### config.mk
export PLATFORM = asap7
export DESIGN_NAME = gray_code_counter
export DESIGN_NICKNAME = d
export VERILOG_FILES = /design/src/rtl/gray_code_counter.sv
export SDC_FILE = /design/constraint.sdc
export NUM_CORES = 1
export LEC_CHECK = 0
export ABC_AREA = 1
export BUFFER_PORTS_ARGS = -buffer_cell BUFx2_ASAP7_75t_R
export CAP_MARGIN = 15
export CORE_MARGIN = 2
export CORE_UTILIZATION = 54
export CORNER = BC
export CTS_CLUSTER_DIAMETER = 25
export DETAILED_ROUTE_END_ITERATION = 10
export PLACE_DENSITY_LB_ADDON = 0.2
export SYNTH_ARGS = -nofsm -noshare
export SYNTH_HDL_FRONTEND = slang
export SYNTH_SLANG_ARGS = --single-unit
### constraint.sdc
# times in ps, capacitances in fF
create_clock -name clk -period 230 [get_ports clk]
set_input_delay 0 -clock clk [delete_from_list [all_inputs] [get_ports clk]]
set_output_delay 0 -clock clk [all_outputs]
set_load 2 [all_outputs]
### src/rtl/gray_code_counter.sv
// gray_code_counter: binary counter with Gray-coded output, IDLE/RUN/DONE control and valid/ready stepping.
// Optional down-counting (port dn) is enabled by defining GRAY_CNT_DOWN_EN.
module gray_code_counter #(
    parameter int WIDTH = 8,
    parameter bit WRAP  = 1'b1
) (
    input  logic             clk,
    input  logic             rst,
    input  logic             start,
    input  logic             stop,
    input  logic             ld,
    input  logic [WIDTH-1:0] ld_gray,
`ifdef GRAY_CNT_DOWN_EN
    input  logic             dn,
`endif
    input  logic             ready,
    output logic [WIDTH-1:0] gray_out,
    output logic             valid,
    output logic             tc,
    output logic             busy
);
    typedef enum logic [1:0] {IDLE, RUN, DONE} state_t;
    state_t           state_q;
    logic [WIDTH-1:0] bin_q;
    logic [WIDTH-1:0] ld_bin;
    logic             down;
    logic             at_term;
`ifdef GRAY_CNT_DOWN_EN
    assign down = dn;
`else
    assign down = 1'b0;
`endif
    always_comb begin
        ld_bin = ld_gray;
        for (int i = WIDTH - 2; i >= 0; i--) ld_bin[i] = ld_gray[i] ^ ld_bin[i+1];
    end
    assign at_term  = bin_q == (down ? {WIDTH{1'b0}} : {WIDTH{1'b1}});
    assign gray_out = bin_q ^ (bin_q >> 1);
    assign valid    = state_q == RUN;
    assign busy     = state_q != IDLE;
    assign tc       = busy && at_term;
    // A load always wins over a step; only a DONE-state load alters the FSM.
    always_ff @(posedge clk or posedge rst) begin
        if (rst) begin
            state_q <= IDLE;
            bin_q   <= '0;
        end else begin
            if (ld) bin_q <= ld_bin;
            case (state_q)
                IDLE: if (start && !stop) state_q <= RUN;
                RUN: begin
                    if (stop) state_q <= IDLE;
                    else if (!ld && ready) begin
                        if (at_term && !WRAP) state_q <= DONE;
                        else bin_q <= down ? bin_q - WIDTH'(1) : bin_q + WIDTH'(1);
                    end
                end
                DONE: begin
                    if (ld || stop) state_q <= IDLE;
                    else if (start) begin
                        state_q <= RUN;
                        bin_q   <= down ? {WIDTH{1'b1}} : {WIDTH{1'b0}};
                    end
                end
                default: state_q <= IDLE;
            endcase
        end
    end
endmodule

### asap7_excerpts/config.mk
# Some lines of asap7/config.mk
# The design's config.mk overrides what is set with ?=.
export DONT_USE_CELLS          = *x1p*_ASAP7* *xp*_ASAP7*
export DONT_USE_CELLS          += SDF* ICG*
export IO_PLACER_H             ?= M4
export IO_PLACER_V             ?= M5
export MIN_ROUTING_LAYER       ?= M2
export MIN_CLK_ROUTING_LAYER   ?= M4
export MAX_ROUTING_LAYER       ?= M7
### asap7_excerpts/tech.lef
# Some lines of asap7/lef/asap7_tech_1x_201209.lef
LAYER M2
  TYPE ROUTING ;
  DIRECTION HORIZONTAL ;
  WIDTH 0.018 ;
  PITCH 0.045 0.036 ;
END M2
LAYER M3
  TYPE ROUTING ;
  DIRECTION VERTICAL ;
  PITCH 0.036 ;
  WIDTH 0.018 ;
END M3
LAYER M4
  TYPE ROUTING ;
  DIRECTION HORIZONTAL ;
  PITCH 0.048 ;
  WIDTH 0.024 ;
END M4
LAYER M5
  TYPE ROUTING ;
  DIRECTION VERTICAL ;
  PITCH 0.048 ;
  WIDTH 0.024 ;
END M5
LAYER M6
  TYPE ROUTING ;
  DIRECTION HORIZONTAL ;
  PITCH 0.064 ;
  WIDTH 0.032 ;
END M6
LAYER M7
  TYPE ROUTING ;
  DIRECTION VERTICAL ;
  PITCH 0.064 ;
  WIDTH 0.032 ;
  TYPE ROUTING ;
  DIRECTION VERTICAL ;
END M7
# Some lines of asap7/lef/asap7sc7p5t_28_R_1x_220121a.lef
SITE asap7sc7p5t
  CLASS CORE ;
  SIZE 0.054 BY 0.270 ;
END asap7sc7p5t
### asap7_excerpts/setRC.tcl
# Some lines of asap7/setRC.tcl
# Resistance in kohm and capacitance in fF, per um of wire. Final timing uses extracted values instead.
set_layer_rc -layer M2 -resistance 4.62311E-02 -capacitance 1.84542E-01
set_layer_rc -layer M3 -resistance 3.63251E-02 -capacitance 1.53955E-01
set_layer_rc -layer M4 -resistance 2.03083E-02 -capacitance 1.89434E-01
set_layer_rc -layer M5 -resistance 1.93005E-02 -capacitance 1.71593E-01
set_layer_rc -layer M6 -resistance 1.18619E-02 -capacitance 1.76146E-01
set_layer_rc -layer M7 -resistance 1.25311E-02 -capacitance 1.47030E-01
set_wire_rc -signal -resistance 3.23151E-02 -capacitance 1.73323E-01
set_wire_rc -clock -resistance 5.13971E-02 -capacitance 1.44549E-01
### asap7_excerpts/cells.lib
/* Parts of the Liberty data used for synthesis and timing (excerpt, values as in the source).
   Cells: for some kinds of gate, the type with the most total area after synthesis of the first
   run. It also covers part of the worst setup path after synthesis of the first run. Delay tables
   are given for some arcs of that path. Of an arc's conditions, only those that set its delay on
   the path are kept. All files have the units and conditions of the first. Other cells, attributes
   and tables are omitted. */
/* asap7/lib/NLDM/asap7sc7p5t_AO_RVT_FF_nldm_211120.lib.gz */
library (asap7sc7p5t_AO_RVT_FF_nldm_211120) {
  delay_model : table_lookup;
  capacitive_load_unit (1,ff);
  leakage_power_unit : "1pW";
  time_unit : "1ps";
  voltage_unit : "1V";
  input_threshold_pct_fall : 50;
  input_threshold_pct_rise : 50;
  nom_temperature : 0;
  nom_voltage : 0.77;
  output_threshold_pct_fall : 50;
  output_threshold_pct_rise : 50;
  slew_lower_threshold_pct_fall : 10;
  slew_lower_threshold_pct_rise : 10;
  slew_upper_threshold_pct_fall : 90;
  slew_upper_threshold_pct_rise : 90;
  operating_conditions (PVT_0P77V_0C) {
    process : 1;
    temperature : 0;
    voltage : 0.77;
  }
  lu_table_template (delay_template_7x7_x1) {
    variable_1 : input_net_transition;
    variable_2 : total_output_net_capacitance;
  }
  cell (AO221x2_ASAP7_75t_R) {
    area : 0.16038;
    pin (Y) {
      direction : output;
      function : "(A1 * A2) + (B1 * B2) + (C)";
      timing () {
        related_pin : "B1";
        timing_sense : positive_unate;
        timing_type : combinational;
        when : "(A1 * !A2 * B2 * !C)";
        cell_rise (delay_template_7x7_x1) {
          index_1 ("5, 10, 20, 40, 80, 160, 320");
          index_2 ("1.44, 2.88, 5.76, 11.52, 23.04, 46.08, 92.16");
          values ( \
            "20.8933, 23.8446, 28.7079, 37.1263, 52.7148, 83.1786, 143.866", \
            "22.2951, 25.3573, 30.0155, 38.4464, 54.0345, 84.5036, 145.19", \
            "25.2001, 28.1373, 32.981, 41.3924, 56.9968, 87.4729, 148.163", \
            "30.2752, 33.2669, 38.1719, 46.6156, 62.2054, 92.6747, 153.357", \
            "37.0891, 40.1896, 45.1921, 53.7551, 69.5445, 100.071, 160.728", \
            "46.1966, 49.534, 54.7473, 63.4128, 79.1904, 109.999, 170.831", \
            "57.9202, 61.7862, 67.5571, 76.5949, 92.4292, 122.998, 183.641" \
          );
        }
      }
    }
    pin (A1) {
      direction : input;
      capacitance : 0.523944;
    }
    pin (A2) {
      direction : input;
      capacitance : 0.489429;
    }
    pin (B1) {
      direction : input;
      capacitance : 0.570629;
    }
    pin (B2) {
      direction : input;
      capacitance : 0.537131;
    }
    pin (C) {
      direction : input;
      capacitance : 0.533998;
    }
  }
  cell (AOI21x1_ASAP7_75t_R) {
    area : 0.11664;
    leakage_power () {
      value : 80.7926;
    }
    pin (Y) {
      direction : output;
      function : "(!A1 * !B) + (!A2 * !B)";
    }
    pin (A1) {
      direction : input;
      capacitance : 1.23979;
    }
    pin (A2) {
      direction : input;
      capacitance : 1.08977;
    }
    pin (B) {
      direction : input;
      capacitance : 1.24162;
    }
  }
}
/* asap7/lib/NLDM/asap7sc7p5t_SIMPLE_RVT_FF_nldm_211120.lib.gz */
library (asap7sc7p5t_SIMPLE_RVT_FF_nldm_250407) {
  lu_table_template (delay_template_7x7) {
    variable_1 : input_net_transition;
    variable_2 : total_output_net_capacitance;
  }
  cell (NOR2x1_ASAP7_75t_R) {
    area : 0.08748;
    pin (Y) {
      direction : output;
      function : "(!A * !B)";
      timing () {
        related_pin : "A";
        timing_sense : negative_unate;
        timing_type : combinational;
        cell_fall (delay_template_7x7) {
          index_1 ("5, 10, 20, 40, 80, 160, 320");
          index_2 ("0.72, 1.44, 2.88, 5.76, 11.52, 23.04, 46.08");
          values ( \
            "6.96654, 8.75091, 12.1944, 18.948, 32.341, 59.0431, 112.399", \
            "8.47459, 10.2766, 13.7406, 20.5226, 33.9263, 60.629, 113.963", \
            "10.7685, 13.0528, 16.8839, 23.7075, 37.1277, 63.8568, 117.242", \
            "13.8616, 16.8677, 21.8466, 29.9675, 43.6113, 70.3589, 123.718", \
            "18.0619, 21.9238, 28.4973, 39.1519, 55.9191, 83.3349, 136.721", \
            "23.8376, 28.8276, 37.3514, 51.4132, 73.4674, 107.691, 162.808", \
            "31.9482, 38.4618, 49.5851, 67.7862, 96.8577, 141.957, 211.3" \
          );
        }
      }
    }
    pin (A) {
      direction : input;
      capacitance : 1.08944;
    }
    pin (B) {
      direction : input;
      capacitance : 1.10419;
    }
  }
  cell (XOR2x2_ASAP7_75t_R) {
    area : 0.16038;
    cell_leakage_power : 157.72;
    leakage_power () {
      value : 157.72;
    }
    pin (Y) {
      direction : output;
      function : "(A * !B) + (!A * B)";
    }
    pin (A) {
      direction : input;
      capacitance : 0.995826;
    }
    pin (B) {
      direction : input;
      capacitance : 1.08174;
    }
  }
}
/* asap7/lib/NLDM/asap7sc7p5t_SEQ_RVT_FF_nldm_220123.lib */
library (asap7sc7p5t_SEQ_RVT_FF_nldm_220123) {
  cell (DFFASRHQNx1_ASAP7_75t_R) {
    area : 0.37908;
    leakage_power () {
      value : 190.671;
    }
    pin (QN) {
      direction : output;
      function : "IQN";
    }
    pin (CLK) {
      direction : input;
      capacitance : 0.503152;
    }
    pin (D) {
      direction : input;
      capacitance : 0.623429;
    }
    pin (RESETN) {
      direction : input;
      capacitance : 0.802909;
    }
    pin (SETN) {
      direction : input;
      capacitance : 1.16446;
    }
    ff (IQN,IQNN) {
      clear : "!SETN";
      clocked_on : "CLK";
      next_state : "!D";
      preset : "!RESETN";
    }
  }
}
-- Cells and area after synthesis of the first run, for the excerpt's cell types
- cells by type (cell type ; number ; total area (µm²)):
    DFFASRHQNx1 ; 9 ; 3.412
    AOI21x1 ; 13 ; 1.516
    XOR2x2 ; 9 ; 1.443
    NOR2x1 ; 12 ; 1.050
    AO221x2 ; 1 ; 0.160
    types not in the excerpt (19) ; 65 ; 5.963
    total ; 109 ; 13.545

-- Cell delays on the worst setup path before layout of the first run
Ideal clock, no wire load.
- path type: flip-flop to flip-flop
- launch clock arrival: 0.0 ps
- arcs (cell type ; pins ; edges ; slew at the input (ps) ; load capacitance (fF) ; arc delay (ps)):
    DFFASRHQNx1 ; CLK to QN ; rise to rise ; 0.0 ; 3.64 ; 47.3
    NOR2x1 ; A to Y ; rise to fall ; 31.8 ; 1.55 ; 15.6
    AND2x2 ; A to Y ; fall to fall ; 17.4 ; 1.71 ; 19.4
    NAND2x1 ; B to Y ; fall to rise ; 8.1 ; 1.72 ; 10.1
    NOR2x1 ; B to Y ; rise to fall ; 16.8 ; 3.05 ; 15.1
    NAND2x1 ; B to Y ; fall to rise ; 24.7 ; 1.67 ; 14.6
    NOR2x1 ; B to Y ; rise to fall ; 17.3 ; 2.35 ; 13.3
    NAND2x1 ; B to Y ; fall to rise ; 22.3 ; 1.67 ; 14.1
    AO221x2 ; B1 to Y ; rise to rise ; 17.3 ; 0.62 ; 22.7
- data arrival time: 172.2 ps
- required time: 215.2 ps
- setup slack: 43.0 ps

==> flow_metrics.env, run 1 <==
export IMPL_critical_path_top_delay_family="simple AND/OR/NAND/NOR gates"
export IMPL_setup_viol=0
export IMPL_cts_buffers=3
export IMPL_grt_pass1_vias=1086
export IMPL_hold_ws_ps=1.439
export IMPL_syn_area_um2=13.55
export IMPL_gr_usage_all_layers=0.04516
export IMPL_cts_buffer_depth=2
export IMPL_wl_m4_um=21
export IMPL_drc=0
export IMPL_vias_per_cell=5.726
export IMPL_die_area_um2=81.14
export IMPL_portBuffers=24
export IMPL_area_growth_pct=31.00
export IMPL_root_buffer="BUFx2"
export IMPL_die_y_um=9.008
export IMPL_synth_seq_cells=9
export IMPL_clkTransAtPathRegs_ps=13
export IMPL_slowest_delay_ps=53
export IMPL_clock_latency_ps=29
export IMPL_fin_crit_sh=0.9537
export IMPL_leakagePower_nw=9.160
export IMPL_dp_slack_ps=33.37
export IMPL_drt_m2_wl_um=94
export IMPL_dr_pass1_iters=3
export IMPL_cp_common_cell="NOR2x1"
export IMPL_cts_tree="done"
export IMPL_vias=1088
export IMPL_slowest_stage="DFFASRHQNx1"
export IMPL_core_area_um2=22.56
export IMPL_die_w_um=9.008
export IMPL_end_kind="primary output"
export IMPL_io_pins=25
export IMPL_start_util=0.6005
export IMPL_min_path_type="input port to flop"
export IMPL_drv_cap=0
export IMPL_cp_cell_sequence="NOR2x1, AND2x2, NAND2x1, NOR2x1, NAND2x1, NOR2x1, NAND2x1, NOR2x1, BUFx2"
export IMPL_clock_skew_ps=1.652
export IMPL_arrival_ps=219
export IMPL_worstPathRequired_ps=230
export IMPL_drive_above_1_share=0.4231
export IMPL_yosysSeqAreaShare=0.2519
export IMPL_routed_wl_um=283
export IMPL_path_max_fanout=4
export IMPL_fin_nets=171
export IMPL_drtIter0Drc=33
export IMPL_wl_per_cell_um=1.489
export IMPL_hpwl_um=227.9
export IMPL_yosysWarnings=1
export IMPL_cp_start_kind="flop"
export IMPL_cts_repair_resized=0
export IMPL_gp_congestion=0.5194
export IMPL_diodes=0
export IMPL_power_density_nw_per_um2=14610
export IMPL_grt_max_degree=10
export IMPL_fin_area_um2=17.74
export IMPL_postSynthAreaPerCell_um2=0.1243
export IMPL_outcome="finished, final reports clean"
export IMPL_path_buf_inv=1
export IMPL_drtAntennaViolNets=0
export IMPL_grt_pass1_wl_um=478
export IMPL_finalHoldViolCount=0
export IMPL_critPathKind="flop to primary output"
export IMPL_ir_drop_uv=5517
export IMPL_max_clock_freq_mhz=4559
export IMPL_rsz0062_at_grt="no"
export IMPL_setup_slack_ps=10.64
export IMPL_placed_cell_area_um2=16.33
export IMPL_slew_headroom=0.8249
export IMPL_drv_slew=0
export IMPL_finish_utilization=0.7867
export IMPL_cts_num_sinks=9
export IMPL_rows=17
export IMPL_worstMarginPinSlew_ps=56.03
export IMPL_post_route_min_period_ps=219.4
export IMPL_synthDistinctLibCells=24
export IMPL_setup_tns_ps=0
export IMPL_netlist_instances=109
export IMPL_htree_levels=1
export IMPL_grt_overflow=0
export IMPL_dr_wl_m3_um=151
-- per-layer routing --
| layer | part of all wire | global-route usage |
|---|---|---|
| M3 | 0.53 | 0.09598 |
| M6 | 0 | 0 |
| M2 | 0.33 | 0.08682 |
| M4 | 0.074 | 0.01180 |
| M7 | 0 | 0 |
| M5 | 0.057 | 0.02442 |
-- flip-flops by register name, summed over array words and instances (netlist names) --
register  cells
bin_q         8
state_q       1
-- cells in the final DEF, fill, tap and decap left out --
cell type	n
AND2x2	3
AND3x1	2
AND4x1	1
AO21x1	3
AO21x2	1
AO221x1	1
AO221x2	1
AO32x1	1
AOI21x1	13
AOI221x1	2
AOI22x1	1
BUFx2	41
BUFx3	3
DFFASRHQNx1	9
INVx1	13
INVx2	2
NAND2x1	10
NOR2x1	12
OA21x2	5
OAI21x1	12
TIEHIx1	9
XNOR2x2	1
XOR2x1	1
XOR2x2	9
-- metrics by stage --
| stage | power, mW | cells |
|---|---|---|
| finish | 0.2592 | 190 |
| global route | 0.2696 | 190 |
| global placement | 0.2037 | 171 |
| floorplan | 0.1739 | 117 |
| CTS | 0.2551 | 188 |
| detailed placement | 0.2057 | 171 |
-- path summary, 6_finish.rpt --
path,from,endpoint,slack (ps),depth (start not counted)
max,bin_q[1],tc,11,9
min,ld_gray[3],bin_q[3],1,4
max reg2reg,bin_q[1],bin_q[7],30,8
min reg2reg,bin_q[4],bin_q[4],58,1
max in group asynchronous,rst,bin_q[7],212,4
min in group asynchronous,rst,bin_q[0],6,4
-- synthesized netlist by cell type --
| cell | n | area [um2] |
|---|---|---|
| AOI22x1 | 1 | 0.1458 |
| AO32x1 | 1 | 0.1166 |
| AND3x1 | 2 | 0.1750 |
| INVx1 | 13 | 0.5686 |
| AND4x1 | 1 | 0.1021 |
| BUFx2 | 3 | 0.2187 |
| AO221x2 | 1 | 0.1604 |
| NOR2x1 | 12 | 1.050 |
| BUFx3 | 2 | 0.1750 |
| AOI221x1 | 2 | 0.4082 |
| OA21x2 | 5 | 0.5103 |
| OAI21x1 | 12 | 1.400 |
| NAND2x1 | 10 | 0.8748 |
| AOI21x1 | 13 | 1.516 |
| XNOR2x2 | 1 | 0.1604 |
| INVx2 | 2 | 0.1166 |
| TIEHIx1 | 1 | 0.04374 |
| AND2x2 | 3 | 0.2624 |
| DFFASRHQNx1 | 9 | 3.412 |
| XOR2x2 | 9 | 1.443 |
| XOR2x1 | 1 | 0.1750 |
| AO21x2 | 1 | 0.1021 |
| AO21x1 | 3 | 0.2624 |
| AO221x1 | 1 | 0.1458 |
-- power by group --
| part | leakage, nW | switching (mW) | internal (mW) | total, mW |
|---|---|---|---|---|
| Combinational | 7.92 | 0.0679 | 0.0744 | 0.142 |
| Sequential | 1.06 | 0.0132 | 0.0606 | 0.0737 |
| Clock | 0.174 | 0.0202 | 0.0230 | 0.0432 |
-- worst reg2reg max path, stage by stage, from the launching register on --
cell and delay [ps]:
DFFASRHQNx1 53, NOR2x1 16, AND2x2 20, NAND2x1 11, NOR2x1 17, NAND2x1 16
NOR2x1 15, NAND2x1 15, AO221x2 23
-- timing repair --
action | 4_1_cts | 5_1_grt
setup buffers | 0 | 2
hold buffers | 13 | 0
endpoints found under the hold margin | 15 | 0
setup endpoints to repair | 0 | 1
-- logic make-up after synthesis --
family                    Yosys count  synth area share
other                               1          0.003229
xor gates and xnor gates           11            0.1313
buffers and inverters              20           0.07966
and+or+nand+nor                    28            0.1819
AOI/OAI and AO/OA                  40            0.3520
DFF                                 9            0.2519
-- cell type report --
| class | instances | area (um2) |
|---|---|---|
| clock buffers | 4 | 0.2916 |
| fillers | 104 | 4.811 |
| inverters | 15 | 0.6853 |
| multi-input cells | 79 | 9.010 |
| flip-flops and latches | 9 | 3.412 |
| well taps | 34 | 0.9914 |
| tie cells | 9 | 0.3937 |
| repair buffers | 40 | 2.960 |
No activity file was read; power rests on OpenSTA's default activity.
==> inputs of run 2 (changes only) <==
- CORE_UTILIZATION: 54 -> 49
- clock period: 230 -> 191 ps (I/O delays scaled with it)
==> flow_metrics.env, run 2 (synthesized netlist as in run 1, its figures left out) <==
export IMPL_outcome="finished, violations left"
export IMPL_violations="setup timing"
export IMPL_layout_commonest_cell="BUFx2"
export IMPL_setup_viol=2
export IMPL_vias_per_cell=5.583
export IMPL_grt_pass1_vias=1144
export IMPL_top_regs="bin_q (8), state_q (1)"
export IMPL_fin_cells=199
export IMPL_drt_m2_wl_um=98
export IMPL_clock_skew_ps=1.593
export IMPL_cts_num_sinks=9
export IMPL_fin_crit_sh=1.058
export IMPL_worstMarginPinSlew_ps=54.31
export IMPL_dp_cells=177
export IMPL_drtAntennaViolNets=0
export IMPL_routed_top_layer="M5"
export IMPL_final_cell_mix="BUFx2 (40), INVx1 (13), AOI21x1 (13), NOR2x1 (12), OAI21x1 (12)"
export IMPL_vias=1111
export IMPL_diodes=0
export IMPL_post_route_min_period_ps=202.1
export IMPL_wl_m4_um=14
export IMPL_core_area_um2=25.19
export IMPL_min_path_type="input port to flop"
export IMPL_path_max_fanout=2
export IMPL_die_w_um=9.257
export IMPL_dr_wl_m3_um=151
export IMPL_gp_congestion=0.5166
export IMPL_arrival_ps=202
export IMPL_slowest_delay_ps=45
export IMPL_cts_tree="done"
export IMPL_largest_reg_flops=8
export IMPL_area_growth_pct=36.06
export IMPL_cp_cell_sequence="NOR2x1, AND2x2, NAND2x1, NOR2x1, NAND2x1, NOR2x1, NAND2x1, NOR2x1, BUFx3"
export IMPL_power_density_nw_per_um2=17440
export IMPL_grt_pass1_wl_um=491
export IMPL_cts_buffer_depth=2
export IMPL_wl_per_cell_um=1.432
export IMPL_cts_buffers=3
export IMPL_hold_ws_ps=0.7079
export IMPL_setup_tns_ps=-13.92
export IMPL_portBuffers=24
export IMPL_hpwl_um=243.7
export IMPL_cp_start_kind="flop"
export IMPL_clock_latency_ps=29
export IMPL_gr_usage_all_layers=0.04296
export IMPL_routed_wl_um=285
export IMPL_grt_max_degree=10
export IMPL_io_pins=25
export IMPL_slew_headroom=0.8303
export IMPL_clkTransAtPathRegs_ps=14
export IMPL_fin_nets=178
export IMPL_setup_slack_ps=-11.07
export IMPL_dr_pass1_iters=3
export IMPL_critPathKind="flop to primary output"
export IMPL_drive_above_1_share=0.4479
export IMPL_worstPathRequired_ps=191
export IMPL_top_register="bin_q"
export IMPL_htree_levels=1
export IMPL_slowest_stage="DFFASRHQNx1"
export IMPL_ir_drop_uv=7513
export IMPL_drc=0
export IMPL_end_kind="primary output"
export IMPL_leakagePower_nw=9.834
export IMPL_drtIter0Drc=8
export IMPL_die_y_um=9.257
export IMPL_drv_slew=0
export IMPL_root_buffer="BUFx2"
export IMPL_cp_common_cell="NOR2x1"
export IMPL_rsz0062_at_grt="yes"
export IMPL_start_util=0.5376
export IMPL_die_area_um2=85.69
export IMPL_rows=18
export IMPL_drv_cap=0
export IMPL_fillers=154
export IMPL_finalHoldViolCount=0
export IMPL_grt_overflow=0
export IMPL_max_clock_freq_mhz=4949
run 2: worst paths after layout:
path,slack (ps),cells after the start,end,start
worst max-delay path,-11,9,tc,bin_q[1]
worst min-delay path,0.7,4,bin_q[3],ld_gray[3]
worst max register to register,-3,9,bin_q[7],bin_q[1]
worst min register to register,56,1,bin_q[4],bin_q[4]
max in group asynchronous,175,4,bin_q[6],rst
min in group asynchronous,4,4,bin_q[1],rst
run 2: area by class of cell:
cell class	instances	area (um2)	area share
Sequential cell	9	3.412	0.1851
Tie cell	9	0.3937	0.02136
Inverter	15	0.6853	0.03718
Clock buffer	4	0.2916	0.01582
Timing Repair Buffer	47	3.587	0.1946
Multi-Input combinational cell	79	9.010	0.4889
Tap cell	36	1.050	0.05696
run 2: what timing repair did:
item | in CTS | in global routing
hold endpoints to repair | 15 | 0
resized for setup | 1 | 0
setup buffers | 4 | 1
hold buffers | 13 | 0
endpoints found under the setup margin | 1 | 3
cloned | 0 | 0
pin swaps | 6 | 3
run 2: worst max-delay path, delay by kind of cell (launching register included):
kind                   cells  cell delay, ps
DFF                        1              45
buffers and inverters      1              16
and+or+nand+nor            8             110
run 2: routing by layer:
layer | vias up | track usage
M4 | 19 | 0.01024
M5 | 0 | 0.02875
M7 | - | 0
M3 | 44 | 0.09423
M1 | 458 | -
M6 | 0 | 0
M2 | 590 | 0.07498
run 2: power by group:
part	switching (mW)	total [mW]	internal, mW
combinational	0.0876	0.184	0.0962
sequential	0.0109	0.0837	0.0728
clock	0.0261	0.0538	0.0277
run 2: stage by stage:
step                      worst slack (ps)  power (mW)  utilization  area [um2]
after floorplan                      3.980      0.2094            -       13.89
after global placement               10.36      0.2542       0.6644       16.74
after detailed placement             3.906      0.2568       0.6644       16.74
after CTS                           -10.97      0.3212       0.7280       18.34
after global routing                -18.24      0.3333       0.7315       18.43
final                               -11.07      0.3214       0.7315       18.43
==> inputs of run 3 (changes only) <==
- CORE_MARGIN: 2 -> not set
==> flow_metrics.env, run 3 (synthesized netlist as in run 1, its figures left out) <==
export IMPL_outcome="finished, violations left"
export IMPL_violations="setup timing"
export IMPL_gr_usage_all_layers=0.06331
export IMPL_slew_headroom=0.8293
export IMPL_layout_commonest_cell="BUFx2"
export IMPL_start_util=0.5093
export IMPL_path_buf_inv=1
export IMPL_path_max_fanout=2
export IMPL_cp_cell_sequence="NOR2x1, AND2x4, NAND2x2, NOR2x1, NAND2x1, NOR2x1, NAND2x1, NOR2x1, BUFx3"
export IMPL_root_buffer="BUFx2"
export IMPL_wl_per_cell_um=1.236
export IMPL_grt_overflow=0
export IMPL_vias_per_cell=5.573
export IMPL_fin_crit_sh=1.020
export IMPL_io_pins=25
export IMPL_vias=1109
export IMPL_cts_num_sinks=9
export IMPL_arrival_ps=195
export IMPL_finalHoldViolCount=0
export IMPL_setup_viol=1
export IMPL_rows=19
export IMPL_slowest_delay_ps=45
export IMPL_cts_tree="done"
export IMPL_dr_wl_m3_um=123
export IMPL_drc=0
export IMPL_worstMarginPinSlew_ps=54.63
export IMPL_clock_latency_ps=29
export IMPL_fin_total_pwr_mw=0.3162
export IMPL_fin_area_um2=18.43
export IMPL_fin_nets=176
export IMPL_ir_drop_uv=6836
export IMPL_clkTransAtPathRegs_ps=13
export IMPL_cts_buffer_depth=2
export IMPL_drv_cap=0
export IMPL_critPathKind="flop to primary output"
export IMPL_die_area_um2=52.66
export IMPL_largest_reg_flops=8
export IMPL_top_regs="bin_q (8), state_q (1)"
export IMPL_grt_max_degree=10
export IMPL_die_w_um=7.257
export IMPL_grt_pass1_vias=1074
export IMPL_die_y_um=7.257
export IMPL_grt_pass1_wl_um=423
export IMPL_setup_slack_ps=-3.737
export IMPL_drt_m2_wl_um=90
export IMPL_drv_slew=0
export IMPL_area_growth_pct=36.06
export IMPL_drtAntennaViolNets=0
export IMPL_setup_tns_ps=-3.737
export IMPL_power_density_nw_per_um2=17160
export IMPL_htree_levels=1
export IMPL_leakagePower_nw=9.803
export IMPL_min_path_type="input port to flop"
export IMPL_routed_wl_um=246
export IMPL_max_clock_freq_mhz=5135
export IMPL_post_route_min_period_ps=194.7
export IMPL_top_register="bin_q"
export IMPL_rsz0062_at_grt="yes"
export IMPL_gp_congestion=0.4664
export IMPL_end_kind="primary output"
export IMPL_clock_skew_ps=1.689
export IMPL_critical_path_top_delay_family="simple AND/OR/NAND/NOR gates"
export IMPL_placed_cell_area_um2=16.80
export IMPL_drtIter0Drc=26
export IMPL_dp_slack_ps=7.574
export IMPL_wl_m4_um=15
export IMPL_cp_common_cell="NOR2x1"
export IMPL_worstPathRequired_ps=191
export IMPL_diodes=0
export IMPL_slowest_stage="DFFASRHQNx1"
export IMPL_portBuffers=24
export IMPL_drive_above_1_share=0.4472
export IMPL_cp_start_kind="flop"
export IMPL_dr_pass1_iters=2
export IMPL_cts_buffers=3
export IMPL_hpwl_um=199.4
export IMPL_finish_utilization=0.6930
export IMPL_final_cell_mix="BUFx2 (40), INVx1 (13), AOI21x1 (13), NOR2x1 (12), OAI21x1 (12)"
export IMPL_core_area_um2=26.59
[run 3: cell count changes in the layout (fill, tap and decap cells not counted), sizes merged]
cell and delta:
BUF -2
[run 3: through the flow]
stage	instances	hold WS (ps)
3_3_place_gp	179	11.52
2_1_floorplan	117	-2.863
3_5_place_dp	179	12.00
5_1_grt	199	0.2138
6_report	199	1.297
4_1_cts	198	0.6332
[run 3: power by group]
part           switching [mW]  internal [mW]  leakage (nW)
Combinational          0.0871         0.0940          8.57
Clock                  0.0240         0.0276         0.174
Sequential             0.0105         0.0729          1.06
Total                   0.122          0.195          9.80
[run 3: metal layers]
layer / global-route usage / part of all wire / vias to the layer above
M1: - / - / 453
M2: 0.1239 / 0.37 / 598
M3: 0.1282 / 0.50 / 41
M4: 0.01950 / 0.061 / 17
M5: 0.03904 / 0.065 / 0
M6: 0 / 0 / 0
M7: 0 / 0 / -
[run 3: worst reg2reg max path: stages, from the launching register on]
cell and delay, ps:
DFFASRHQNx1 45, NOR2x1 16, AND2x4 18, NAND2x2 9
NOR2x1 11, NAND2x1 16, NOR2x1 12, BUFx3 17
OA21x2 16, AO221x2 23
[run 3: repair_timing]
item / CTS / global route
pin swaps: 1 / 5
setup buffers: 2 / 1
resized for setup: 1 / 2
hold buffers: 13 / 0
hold endpoints to repair: 15 / 0
cloned: 0 / 0
endpoints found under the setup margin: 1 / 3
[run 3: layout make-up]
class / count / area, um2
multi-input combinational: 79 / 9.127
fill: 166 / 8.165
sequential: 9 / 3.412
timing repair buffer: 45 / 3.412
tap: 38 / 1.108
inverter: 15 / 0.6853
tie: 9 / 0.3937
clock buffer: 4 / 0.2916
[run 3: path summary, 6_finish.rpt]
path,start,end,slack (ps),cells after the start
hold reg to reg,bin_q[4],bin_q[4],56,1
max in group asynchronous,rst,bin_q[5],174,4
setup reg to reg,bin_q[1],bin_q[7],2,9
hold / removal,ld_gray[3],bin_q[3],1,4
min in group asynchronous,rst,bin_q[0],5,4
setup / recovery,bin_q[1],tc,-4,9
